`config.mk`:
```
export PLATFORM = asap7
export DESIGN_NAME = bin2bcd_seq
export DESIGN_NICKNAME = d
export VERILOG_FILES = /design/src/rtl/bin2bcd_pkg.sv /design/src/rtl/bin2bcd_seq_add3.sv /design/src/rtl/bin2bcd_seq.sv
export SDC_FILE = /design/constraint.sdc
export NUM_CORES = 1
export LEC_CHECK = 0
export BUFFER_PORTS_ARGS = -buffer_cell BUFx4_ASAP7_75t_R
export CAP_MARGIN = 20
export CORE_MARGIN = 0.5
export CORE_UTILIZATION = 60
export CORNER = WC
export CTS_CLUSTER_SIZE = 24
export DETAILED_ROUTE_END_ITERATION = 8
export PLACE_DENSITY = 0.85
export SLEW_MARGIN = 25
export SYNTH_ARGS = -nofsm -noshare
export SYNTH_HDL_FRONTEND = slang
export SYNTH_HIERARCHICAL = 1
export SYNTH_MINIMUM_KEEP_SIZE = 0
export SYNTH_SLANG_ARGS = --single-unit
```
`constraint.sdc`:
```
# times in ps, capacitances in fF
create_clock -name clk -period 585 [get_ports clk]
set_clock_uncertainty 15 [all_clocks]
set_input_delay 117 -clock clk [delete_from_list [all_inputs] [get_ports clk]]
set_output_delay 117 -clock clk [all_outputs]
set_load 3 [all_outputs]
```
`src/rtl/bin2bcd_pkg.sv`:
```
// Shared types and constants for the iterative binary-to-BCD converter.
// The overflow threshold helper is only used when BIN2BCD_OVF_EN is defined.
package bin2bcd_pkg;

  typedef logic [3:0] bcd_digit_t;

  typedef enum logic {
    IDLE  = 1'b0,
    SHIFT = 1'b1
  } b2b_state_t;

  // 10^n as a 64-bit constant, evaluated at elaboration time.
  function automatic logic [63:0] pow10(input int n);
    logic [63:0] v;
    v = 64'd1;
    for (int i = 0; i < n; i++) begin
      v = v * 64'd10;
    end
    return v;
  endfunction

endpackage

```
`src/rtl/bin2bcd_seq_add3.sv`:
```
// Double-dabble digit correction: a digit of 5 or more gets +3 before the shift.
module bcd_add3
  import bin2bcd_pkg::*;
(
  input  bcd_digit_t i_digit,
  output bcd_digit_t o_digit
);

  assign o_digit = (i_digit >= 4'd5) ? i_digit + 4'd3 : i_digit;

endmodule

```
`src/rtl/bin2bcd_seq.sv`:
```
// Iterative double-dabble converter, one input bit per clock behind valid/ready.
// Optional overflow saturation is enabled by defining BIN2BCD_OVF_EN.
module bin2bcd_seq
  import bin2bcd_pkg::*;
#(
  parameter int WIDTH  = 32,
  parameter int DIGITS = 6
) (
  input  logic                clk,
  input  logic                rst,
  input  logic                in_valid,
  input  logic [WIDTH-1:0]    in_bin,
  output logic                in_ready,
  output logic                out_valid,
  output logic [4*DIGITS-1:0] out_bcd,
  output logic                out_ovf,
  output b2b_state_t          o_dbg_state
);

  // Handshake: a value is accepted on any rising edge where in_valid && in_ready;
  // in_ready is high exactly while IDLE. out_valid is a one-cycle pulse and
  // out_bcd/out_ovf hold until the next completion. Busy-time in_valid is ignored.

  localparam int CW = $clog2(WIDTH);
  localparam int BW = 4 * DIGITS;

  b2b_state_t       r_state;
  logic [CW-1:0]    r_cnt;
  logic [WIDTH-1:0] r_sr;
  logic [BW-1:0]    r_acc;
  logic [BW-1:0]    r_out_bcd;
  logic             r_out_valid;
  logic [BW-1:0]    w_corr;
  logic [BW-1:0]    w_next_acc;

  for (genvar g = 0; g < DIGITS; g++) begin : g_add3
    bcd_add3 u_add3 (
      .i_digit(r_acc[4*g +: 4]),
      .o_digit(w_corr[4*g +: 4])
    );
  end

  // Carry out of the top digit falls off here, giving in_bin mod 10^DIGITS.
  assign w_next_acc = {w_corr[BW-2:0], r_sr[WIDTH-1]};

`ifdef BIN2BCD_OVF_EN
  localparam logic [63:0] OVF_LIM = pow10(DIGITS);
  logic r_ovf_pend;
  logic r_out_ovf;
`endif

  always_ff @(posedge clk) begin
    if (rst) begin
      r_state     <= IDLE;
      r_cnt       <= '0;
      r_sr        <= '0;
      r_acc       <= '0;
      r_out_bcd   <= '0;
      r_out_valid <= 1'b0;
`ifdef BIN2BCD_OVF_EN
      r_ovf_pend  <= 1'b0;
      r_out_ovf   <= 1'b0;
`endif
    end else begin
      r_out_valid <= 1'b0;
      case (r_state)
        IDLE: begin
          if (in_valid) begin
            r_sr    <= in_bin;
            r_acc   <= '0;
            r_cnt   <= CW'(WIDTH - 1);
            r_state <= SHIFT;
`ifdef BIN2BCD_OVF_EN
            r_ovf_pend <= (64'(in_bin) >= OVF_LIM);
`endif
          end
        end
        SHIFT: begin
          r_acc <= w_next_acc;
          r_sr  <= {r_sr[WIDTH-2:0], 1'b0};
          r_cnt <= r_cnt - 1'b1;
          if (r_cnt == '0) begin
            r_state     <= IDLE;
            r_out_valid <= 1'b1;
`ifdef BIN2BCD_OVF_EN
            r_out_bcd   <= r_ovf_pend ? {DIGITS{4'h9}} : w_next_acc;
            r_out_ovf   <= r_ovf_pend;
`else
            r_out_bcd   <= w_next_acc;
`endif
          end
        end
        default: r_state <= IDLE;
      endcase
    end
  end

  assign in_ready    = (r_state == IDLE);
  assign out_valid   = r_out_valid;
  assign out_bcd     = r_out_bcd;
  assign o_dbg_state = r_state;
`ifdef BIN2BCD_OVF_EN
  assign out_ovf = r_out_ovf;
`else
  assign out_ovf = 1'b0;
`endif

endmodule

```
==> run_results.csv, run 1 <==
group,metric,value,unit
global_routing,globalRoutem2Util,23.4,%
final_layout,n_antenna_cell,0,
clock_tree,cts_tree,"built",
clock_tree,cts_buffers,9,
setup_path,critPathSlowestCell,"DFFHQNx2",
final_layout,syn2layout_area_growth,11.0,%
clock_tree,insertion_delay,92,ps
pwr,powerDensity,4090,nW/µm²
drt,initialDrtViolationCount,136,
setup_path,worstPathMaxFanout,29,
floorplan,initial_utilization,61.6,%
placed_design,dp_hpwl,725,µm
sta,slew_viol_final,0,
final_layout,multi_input_area,35.5,µm²
floorplan,dieArea,138,µm²
clock_tree,cts-root-buf,"BUFx4",
placed_design,port_buffers,61,
global_routing,grt_pass1_vias,4276,
setup_path,critPathArrivalTime,402,ps
pwr,ir_worst_vdd,1960,µV
worst_hold_path,hold_path.class,"flop to flop",
global_routing,m3_usage,19.2,%
clock_tree,cts_hold_buf,0,
synthesis,syn_area,69.3,µm²
clock_tree,clock_sinks,87,
final_layout,drive_gt1_share,28.9,%
final_layout,seq_area,25.4,µm²
global_routing,grt_usage,9.69,%
floorplan,ioPinCount,63,
final_layout,utilization,68.4,%
final_layout,nets,598,
drt,first_pass_iters,3,
clock_tree,clk_pin_slew,38,ps
synthesis,syn-num-nets,565,
global_routing,grt_overflow,0,
drt,routed_wl,1.03,mm
drt,routed_via_density,7.02,
sta,rsz0062_at_grt,"no",
setup_path,end_kind,"primary output",
drt,drc,0,
placed_design,gp_congestion,0.512,
clock_tree,ctsResizeCount,0,
setup_path,cpPeakStageDelay,135,ps
clock_tree,htreeDepth,3,
clock_tree,cts_buffer_depth,2,
sta,fin_crit_sh,91.3,%
setup_path,required,453,ps
sta,fin_crit,534,ps
global_routing,grt_max_degree,56,
synthesis,synth_warnings,38,
floorplan,rows,39,
pwr,p_leak,919,nW
sta,max_slew_margin,42.9,%
drt,wl_per_cell,1.60,µm
job,drv_cap,0,
setup_path,cp_cell_sequence,"BUFx2, BUFx4",
global_routing,grt_use_m4,2.31,%
floorplan,die_x,11.7,µm
drt,ant_nets,0,
synthesis,syn_inst,530,
final_layout,nFillCells,584,
setup_path,cp-start-kind,"flop",
clock_tree,cts_setup_buffers,0,
floorplan,dieHeight,11.7,µm
drt,dr_total_vias,4525,
global_routing,busiest_layer,"M2",
sta,finalHoldViolCount,0,
sta,tns,0,ps
setup_path,critPathKind,"flop to primary output",
synthesis,synth.avg_cell_area,0.131,µm²
status,outcome,"completed",
global_routing,grt_pass1_wl,1.80,mm
sta,fmax,1.87,GHz
sta,worstMarginPinSlew,183,ps
floorplan,core,113,µm²
sta,setup_violations,0,
## report_power, final
group | internal, W | switching (W) | total [W]
Clock | 0.0000570 | 0.0000448 | 0.000102
Combinational | 0.0000269 | 0.0000291 | 0.0000566
Sequential | 0.000149 | 0.00000662 | 0.000156
## critical path: cells and delay by family (launching register included)
| kind | cells | cell delay [ps] |
|---|---|---|
| buffers and inverters | 2 | 170 |
| DFF | 1 | 135 |
## state kept, by name (all words and copies together) (netlist names)
signal / flops
r_cnt: 5
r_acc: 24
out_valid: 1
out_bcd: 24
o_dbg_state: 1
r_sr: 32
## final cells by class
type / instances / share of cell area (%)
multi-input cells: 304 / 46.1
flip-flops and latches: 87 / 33.0
repair buffers: 70 / 9.70
inverters: 90 / 5.30
well taps: 78 / 2.96
clock buffers: 15 / 2.88
tie cells: 1 / 0.0568
## placed cells by master, fill, tap and decap left out, types with 7 or more instances in the layout
cell      instances
INVx1            82
BUFx4            70
AO21x1            8
NOR2x1           20
INVx2             7
AND3x1           27
AOI211x1         32
NAND2x1          56
AOI21x1          31
AOI221x1         24
DFFHQNx1         86
OA211x2          48
OR3x1            28
## worst paths after layout
| check | start | end | slack (ps) | cells past startpoint |
|---|---|---|---|---|
| setup / recovery | o_dbg_state | in_ready | 51 | 2 |
| setup reg to reg | o_dbg_state | out_bcd[4] | 129 | 4 |
| hold reg to reg | r_sr[15] | r_sr[16] | 66 | 1 |
| hold / removal | r_sr[15] | r_sr[16] | 66 | 1 |
## stage by stage
step	total power [W]	cell area, µm²	setup WS [ps]	instances	hold slack, ps
4_1_cts	0.000316	77.0	51.6	645	67.0
3_5_place_dp	0.000219	74.8	136	630	69.9
3_3_place_gp	0.000217	74.2	140	628	69.7
6_report	0.000315	77.0	51.0	645	66.2
2_1_floorplan	0.000209	69.3	198	530	67.6
5_1_grt	0.000323	77.0	31.6	645	65.9
## metal layers
metal	vias to the layer above	wire length [µm]
M7	-	0
M6	0	0
M5	0	23
M4	35	73
M3	195	505
M2	2426	427
M1	1869	-
Note: power is estimated with default switching activity, not from simulation.
==> run 2, diff against run 1 <==
--- a/config.mk
+++ b/config.mk
@@ -6,13 +6,13 @@
 export NUM_CORES = 1
 export LEC_CHECK = 0
 export BUFFER_PORTS_ARGS = -buffer_cell BUFx4_ASAP7_75t_R
-export CAP_MARGIN = 20
+export CAP_MARGIN = 25
 export CORE_MARGIN = 0.5
 export CORE_UTILIZATION = 60
 export CORNER = WC
 export CTS_CLUSTER_SIZE = 24
 export DETAILED_ROUTE_END_ITERATION = 8
-export PLACE_DENSITY = 0.85
+export PLACE_DENSITY = 0.95
 export SLEW_MARGIN = 25
 export SYNTH_ARGS = -nofsm -noshare
 export SYNTH_HDL_FRONTEND = slang
==> run_results.csv, run 2 (same netlist as run 1, synthesis figures left out) <==
group,metric,value,unit
status,outcome,"completed",
clock_tree,ctsResizeCount,0,
setup_path,crit_path_start,"o_dbg_state",
global_routing,grt_usage,10.2,%
sta,whs,63.9,ps
setup_path,required,453,ps
placed_design,place_area,74.4,µm²
floorplan,core,113,µm²
drt,first_pass_iters,2,
drt,m4WireLength,81,µm
final_layout,mostFrequentLayoutCells,"DFFHQNx1 (86), INVx1 (82), BUFx4 (70)",
drt,drc,0,
clock_tree,cts-root-buf,"BUFx4",
sta,worstMarginPinSlew,186,ps
global_routing,grt_pass1_vias,4432,
clock_tree,insertion_delay,96,ps
final_layout,stdcell_area,76.5,µm²
clock_tree,cts_setup_buffers,0,
final_layout,layout_commonest_cell,"DFFHQNx1",
sta,worst_slack,47.8,ps
pwr,powerDensity,3820,nW/µm²
setup_path,worst-path-buf-inv,2,
setup_path,critPathKind,"flop to primary output",
final_layout,layoutNonFillerInstCount,648,
setup_path,worstPathMaxFanout,29,
sta,fin_crit_sh,91.8,%
floorplan,dieHeight,11.7,µm
placed_design,gp_congestion,0.530,
clock_tree,cts_buffer_depth,2,
worst_hold_path,hold_path_startpoint,"r_sr[5]",
drt,initialDrtViolationCount,117,
global_routing,grt_overflow,0,
drt,ant_nets,0,
clock_tree,clk_pin_slew,41,ps
floorplan,ioPinCount,63,
placed_design,port_buffers,61,
job,drv_cap,0,
sta,finalHoldViolCount,0,
sta,fin_crit,537,ps
floorplan,initial_utilization,61.6,%
sta,rsz0062_at_grt,"no",
clock_tree,cts_tree,"built",
clock_tree,cts_buffers,9,
pwr,ir_worst_vdd,1900,µV
setup_path,rr_startpoint,"o_dbg_state",
clock_tree,htreeDepth,3,
final_layout,nFillCells,532,
global_routing,grt_pass1_wl,1.89,mm
final_layout,n_antenna_cell,0,
floorplan,rows,39,
drt,wl_m2,432,µm
drt,wl_m3,583,µm
final_layout,regMostFlops,"r_sr",
worst_hold_path,hold_path.class,"flop to flop",
clock_tree,clock_sinks,87,
floorplan,die_x,11.7,µm
pwr,p_leak,908,nW
setup_path,cpPeakStageDelay,136,ps
floorplan,dieArea,138,µm²
setup_path,critPathSlowestCell,"DFFHQNx2",
placed_design,dpl.cell_count,630,
sta,fmax,1.86,GHz
drt,routed_wl,1.11,mm
setup_path,cp_cell_sequence,"BUFx2, BUFx4",
sta,tns,0,ps
setup_path,critPathArrivalTime,405,ps
drt,routed_via_density,7.14,
setup_path,cp_top_family,"buffers and inverters",
setup_path,cp-start-kind,"flop",
placed_design,dp_hpwl,760,µm
drt,wl_per_cell,1.71,µm
final_layout,drive_gt1_share,29.3,%
sta,max_slew_margin,41.8,%
placed_design,dp_slack,136,ps
final_layout,largest_register_ffs,32,
setup_path,end_kind,"primary output",
drt,dr_total_vias,4625,
sta,slew_viol_final,0,
global_routing,grt_max_degree,80,
clock_tree,cts_hold_buf,0,
final_layout,nets,600,
final_layout,syn2layout_area_growth,10.4,%
sta,setup_violations,0,
run 2: where the power goes:
part	total [W]	internal [W]	switching, W
clock	0.0000787	0.0000328	0.0000458
combinational	0.0000575	0.0000272	0.0000297
sequential	0.000156	0.000149	0.00000675
run 2: layout make-up:
| class | count | area (µm²) | area share (%) |
|---|---|---|---|
| Tap cell | 78 | 2.27 | 2.97 |
| Clock buffer | 13 | 1.34 | 1.75 |
| Sequential cell | 87 | 25.4 | 33.2 |
| Multi-Input combinational cell | 304 | 35.5 | 46.4 |
| Clock inverter | 3 | 0.219 | 0.286 |
| Tie cell | 1 | 0.0437 | 0.0572 |
| Inverter | 90 | 4.08 | 5.34 |
| Timing Repair Buffer | 72 | 7.67 | 10.0 |
run 2: metal layers:
metal	share of wire, %	GRT usage [%]	vias to the layer above
M1	-	-	1874
M2	39	23.5	2509
M3	53	21.4	221
M4	7.3	3.05	21
M5	1.1	1.72	0
M6	0	0	0
M7	0	0	-
run 2: path summary, 6_finish.rpt:
path                 end  slack [ps]  depth (start not counted)
max             in_ready          48                          2
min              r_sr[6]          64                          1
max reg2reg  out_bcd[17]         140                          4
min reg2reg      r_sr[6]          64                          1
run 2: per-stage QoR:
| stage | power [W] | util, % |
|---|---|---|
| floorplan | 0.000209 | - |
| global placement | 0.000217 | 66.1 |
| detailed placement | 0.000218 | 66.1 |
| CTS | 0.000292 | 67.4 |
| global route | 0.000299 | 68.0 |
| finish | 0.000292 | 68.0 |
run 2: worst reg2reg max path: stages (launching register included):
cell      delay (ps)
DFFHQNx2         145
INVx4             66
AND3x1            53
BUFx2             96
AOI221x1          60
==> run 3, diff against run 2 <==
==> constraint.sdc (replaced) <==
# times in ps, capacitances in fF
create_clock -name clk -period 673 [get_ports clk]
set_clock_uncertainty 15 [all_clocks]
set_input_delay 134.6 -clock clk [delete_from_list [all_inputs] [get_ports clk]]
set_output_delay 134.6 -clock clk [all_outputs]
set_load 3 [all_outputs]
==> run_results.csv, run 3 (same netlist as run 1, synthesis figures left out) <==
group,metric,value,unit
status,outcome,"completed",
floorplan,initial_utilization,61.6,%
global_routing,grt_overflow,0,
final_layout,mostFrequentLayoutCells,"DFFHQNx1 (86), INVx1 (82), BUFx4 (70)",
final_layout,multi_input_area,35.5,µm²
clock_tree,clock_sinks,87,
final_layout,largest_register_ffs,32,
floorplan,ioPinCount,63,
drt,drc,0,
sta,worstMarginPinSlew,227,ps
setup_path,cp-start-kind,"flop",
final_layout,layout_commonest_cell,"DFFHQNx1",
sta,slew_viol_final,0,
placed_design,dp_hpwl,748,µm
final_layout,syn2layout_area_growth,9.93,%
final_layout,seq_area,25.4,µm²
sta,fin_crit,541,ps
clock_tree,cts_buffers,9,
setup_path,end_kind,"primary output",
drt,routed_wl,1.08,mm
clock_tree,cts_setup_buffers,0,
floorplan,die_x,11.7,µm
clock_tree,cts_hold_buf,0,
clock_tree,htreeDepth,3,
floorplan,dieHeight,11.7,µm
clock_tree,cts_tree,"built",
sta,setup_violations,0,
pwr,powerDensity,3290,nW/µm²
clock_tree,cts_buffer_depth,2,
sta,finalHoldViolCount,0,
setup_path,required,523,ps
drt,dr_total_vias,4551,
pwr,p_leak,900,nW
final_layout,n_antenna_cell,0,
global_routing,grt_pass1_vias,4247,
clock_tree,insertion_delay,92,ps
setup_path,worstPathMaxFanout,43,
final_layout,nets,598,
drt,routed_via_density,7.06,
worst_hold_path,hold_path.class,"flop to flop",
placed_design,port_buffers,61,
job,drv_cap,0,
global_routing,grt_usage,9.85,%
clock_tree,ctsResizeCount,0,
floorplan,rows,39,
setup_path,critPathArrivalTime,391,ps
drt,ant_nets,0,
floorplan,dieArea,138,µm²
global_routing,grt_max_degree,80,
drt,initialDrtViolationCount,126,
setup_path,critPathKind,"flop to primary output",
setup_path,r2r_setup_slack,199,ps
floorplan,core,113,µm²
drt,wl_per_cell,1.68,µm
final_layout,regMostFlops,"r_sr",
placed_design,gp_congestion,0.508,
placed_design,place_area,74.1,µm²
sta,rsz0062_at_grt,"no",
drt,first_pass_iters,4,
clock_tree,cts-root-buf,"BUFx4",
sta,max_slew_margin,29.2,%
final_layout,nFillCells,513,
clock_tree,clk_pin_slew,37,ps
final_layout,stdcell_area,76.2,µm²
sta,fin_crit_sh,80.4,%
final_layout,drive_gt1_share,28.9,%
sta,tns,0,ps
pwr,ir_worst_vdd,2280,µV
sta,fmax,1.85,GHz
global_routing,grt_pass1_wl,1.83,mm
run 3: worst max-delay path: stages (launching register included):
cell and delay (ps):
DFFHQNx2 98, BUFx2 111, BUFx4 84
run 3: power by group:
part           total [W]  internal [W]  switching, W
Combinational  0.0000501     0.0000234     0.0000260
Clock          0.0000652     0.0000285     0.0000367
Sequential      0.000136      0.000130    0.00000545
Total           0.000251      0.000182     0.0000682
run 3: through the flow:
| stage | worst slack, ps | total power, W | std cells | hold WS [ps] | utilization (%) |
|---|---|---|---|---|---|
| after floorplan | 269 | 0.000182 | 530 | 67.6 | - |
| after global placement | 211 | 0.000189 | 628 | 69.8 | 65.8 |
| after detailed placement | 207 | 0.000190 | 628 | 70.9 | 65.8 |
| after CTS | 130 | 0.000251 | 643 | 66.2 | 67.1 |
| after global routing | 115 | 0.000258 | 645 | 67.4 | 67.7 |
| final | 132 | 0.000251 | 645 | 65.5 | 67.7 |
run 3: path summary, 6_finish.rpt:
path	from	to	cells past startpoint
setup / recovery	o_dbg_state	in_ready	2
hold / removal	r_sr[20]	r_sr[21]	1
setup reg to reg	o_dbg_state	out_bcd[17]	4
hold reg to reg	r_sr[20]	r_sr[21]	1
run 3: area by class of cell:
cell class / instances / share of cell area [%]
tie: 1 / 0.0574
tap: 78 / 2.99
sequential: 87 / 33.3
clock buffer: 15 / 1.95
multi-input combinational: 304 / 46.6
inverter: 90 / 5.36
timing repair buffer: 70 / 9.74
run 3: per-layer routing:
metal / vias up / track usage [%] / wire (µm)
M7: - / 0 / 0
M2: 2403 / 23.0 / 412
M6: 0 / 0 / 0
M3: 249 / 20.1 / 557
M4: 30 / 3.07 / 96
M1: 1869 / - / -
M5: 0 / 1.90 / 17
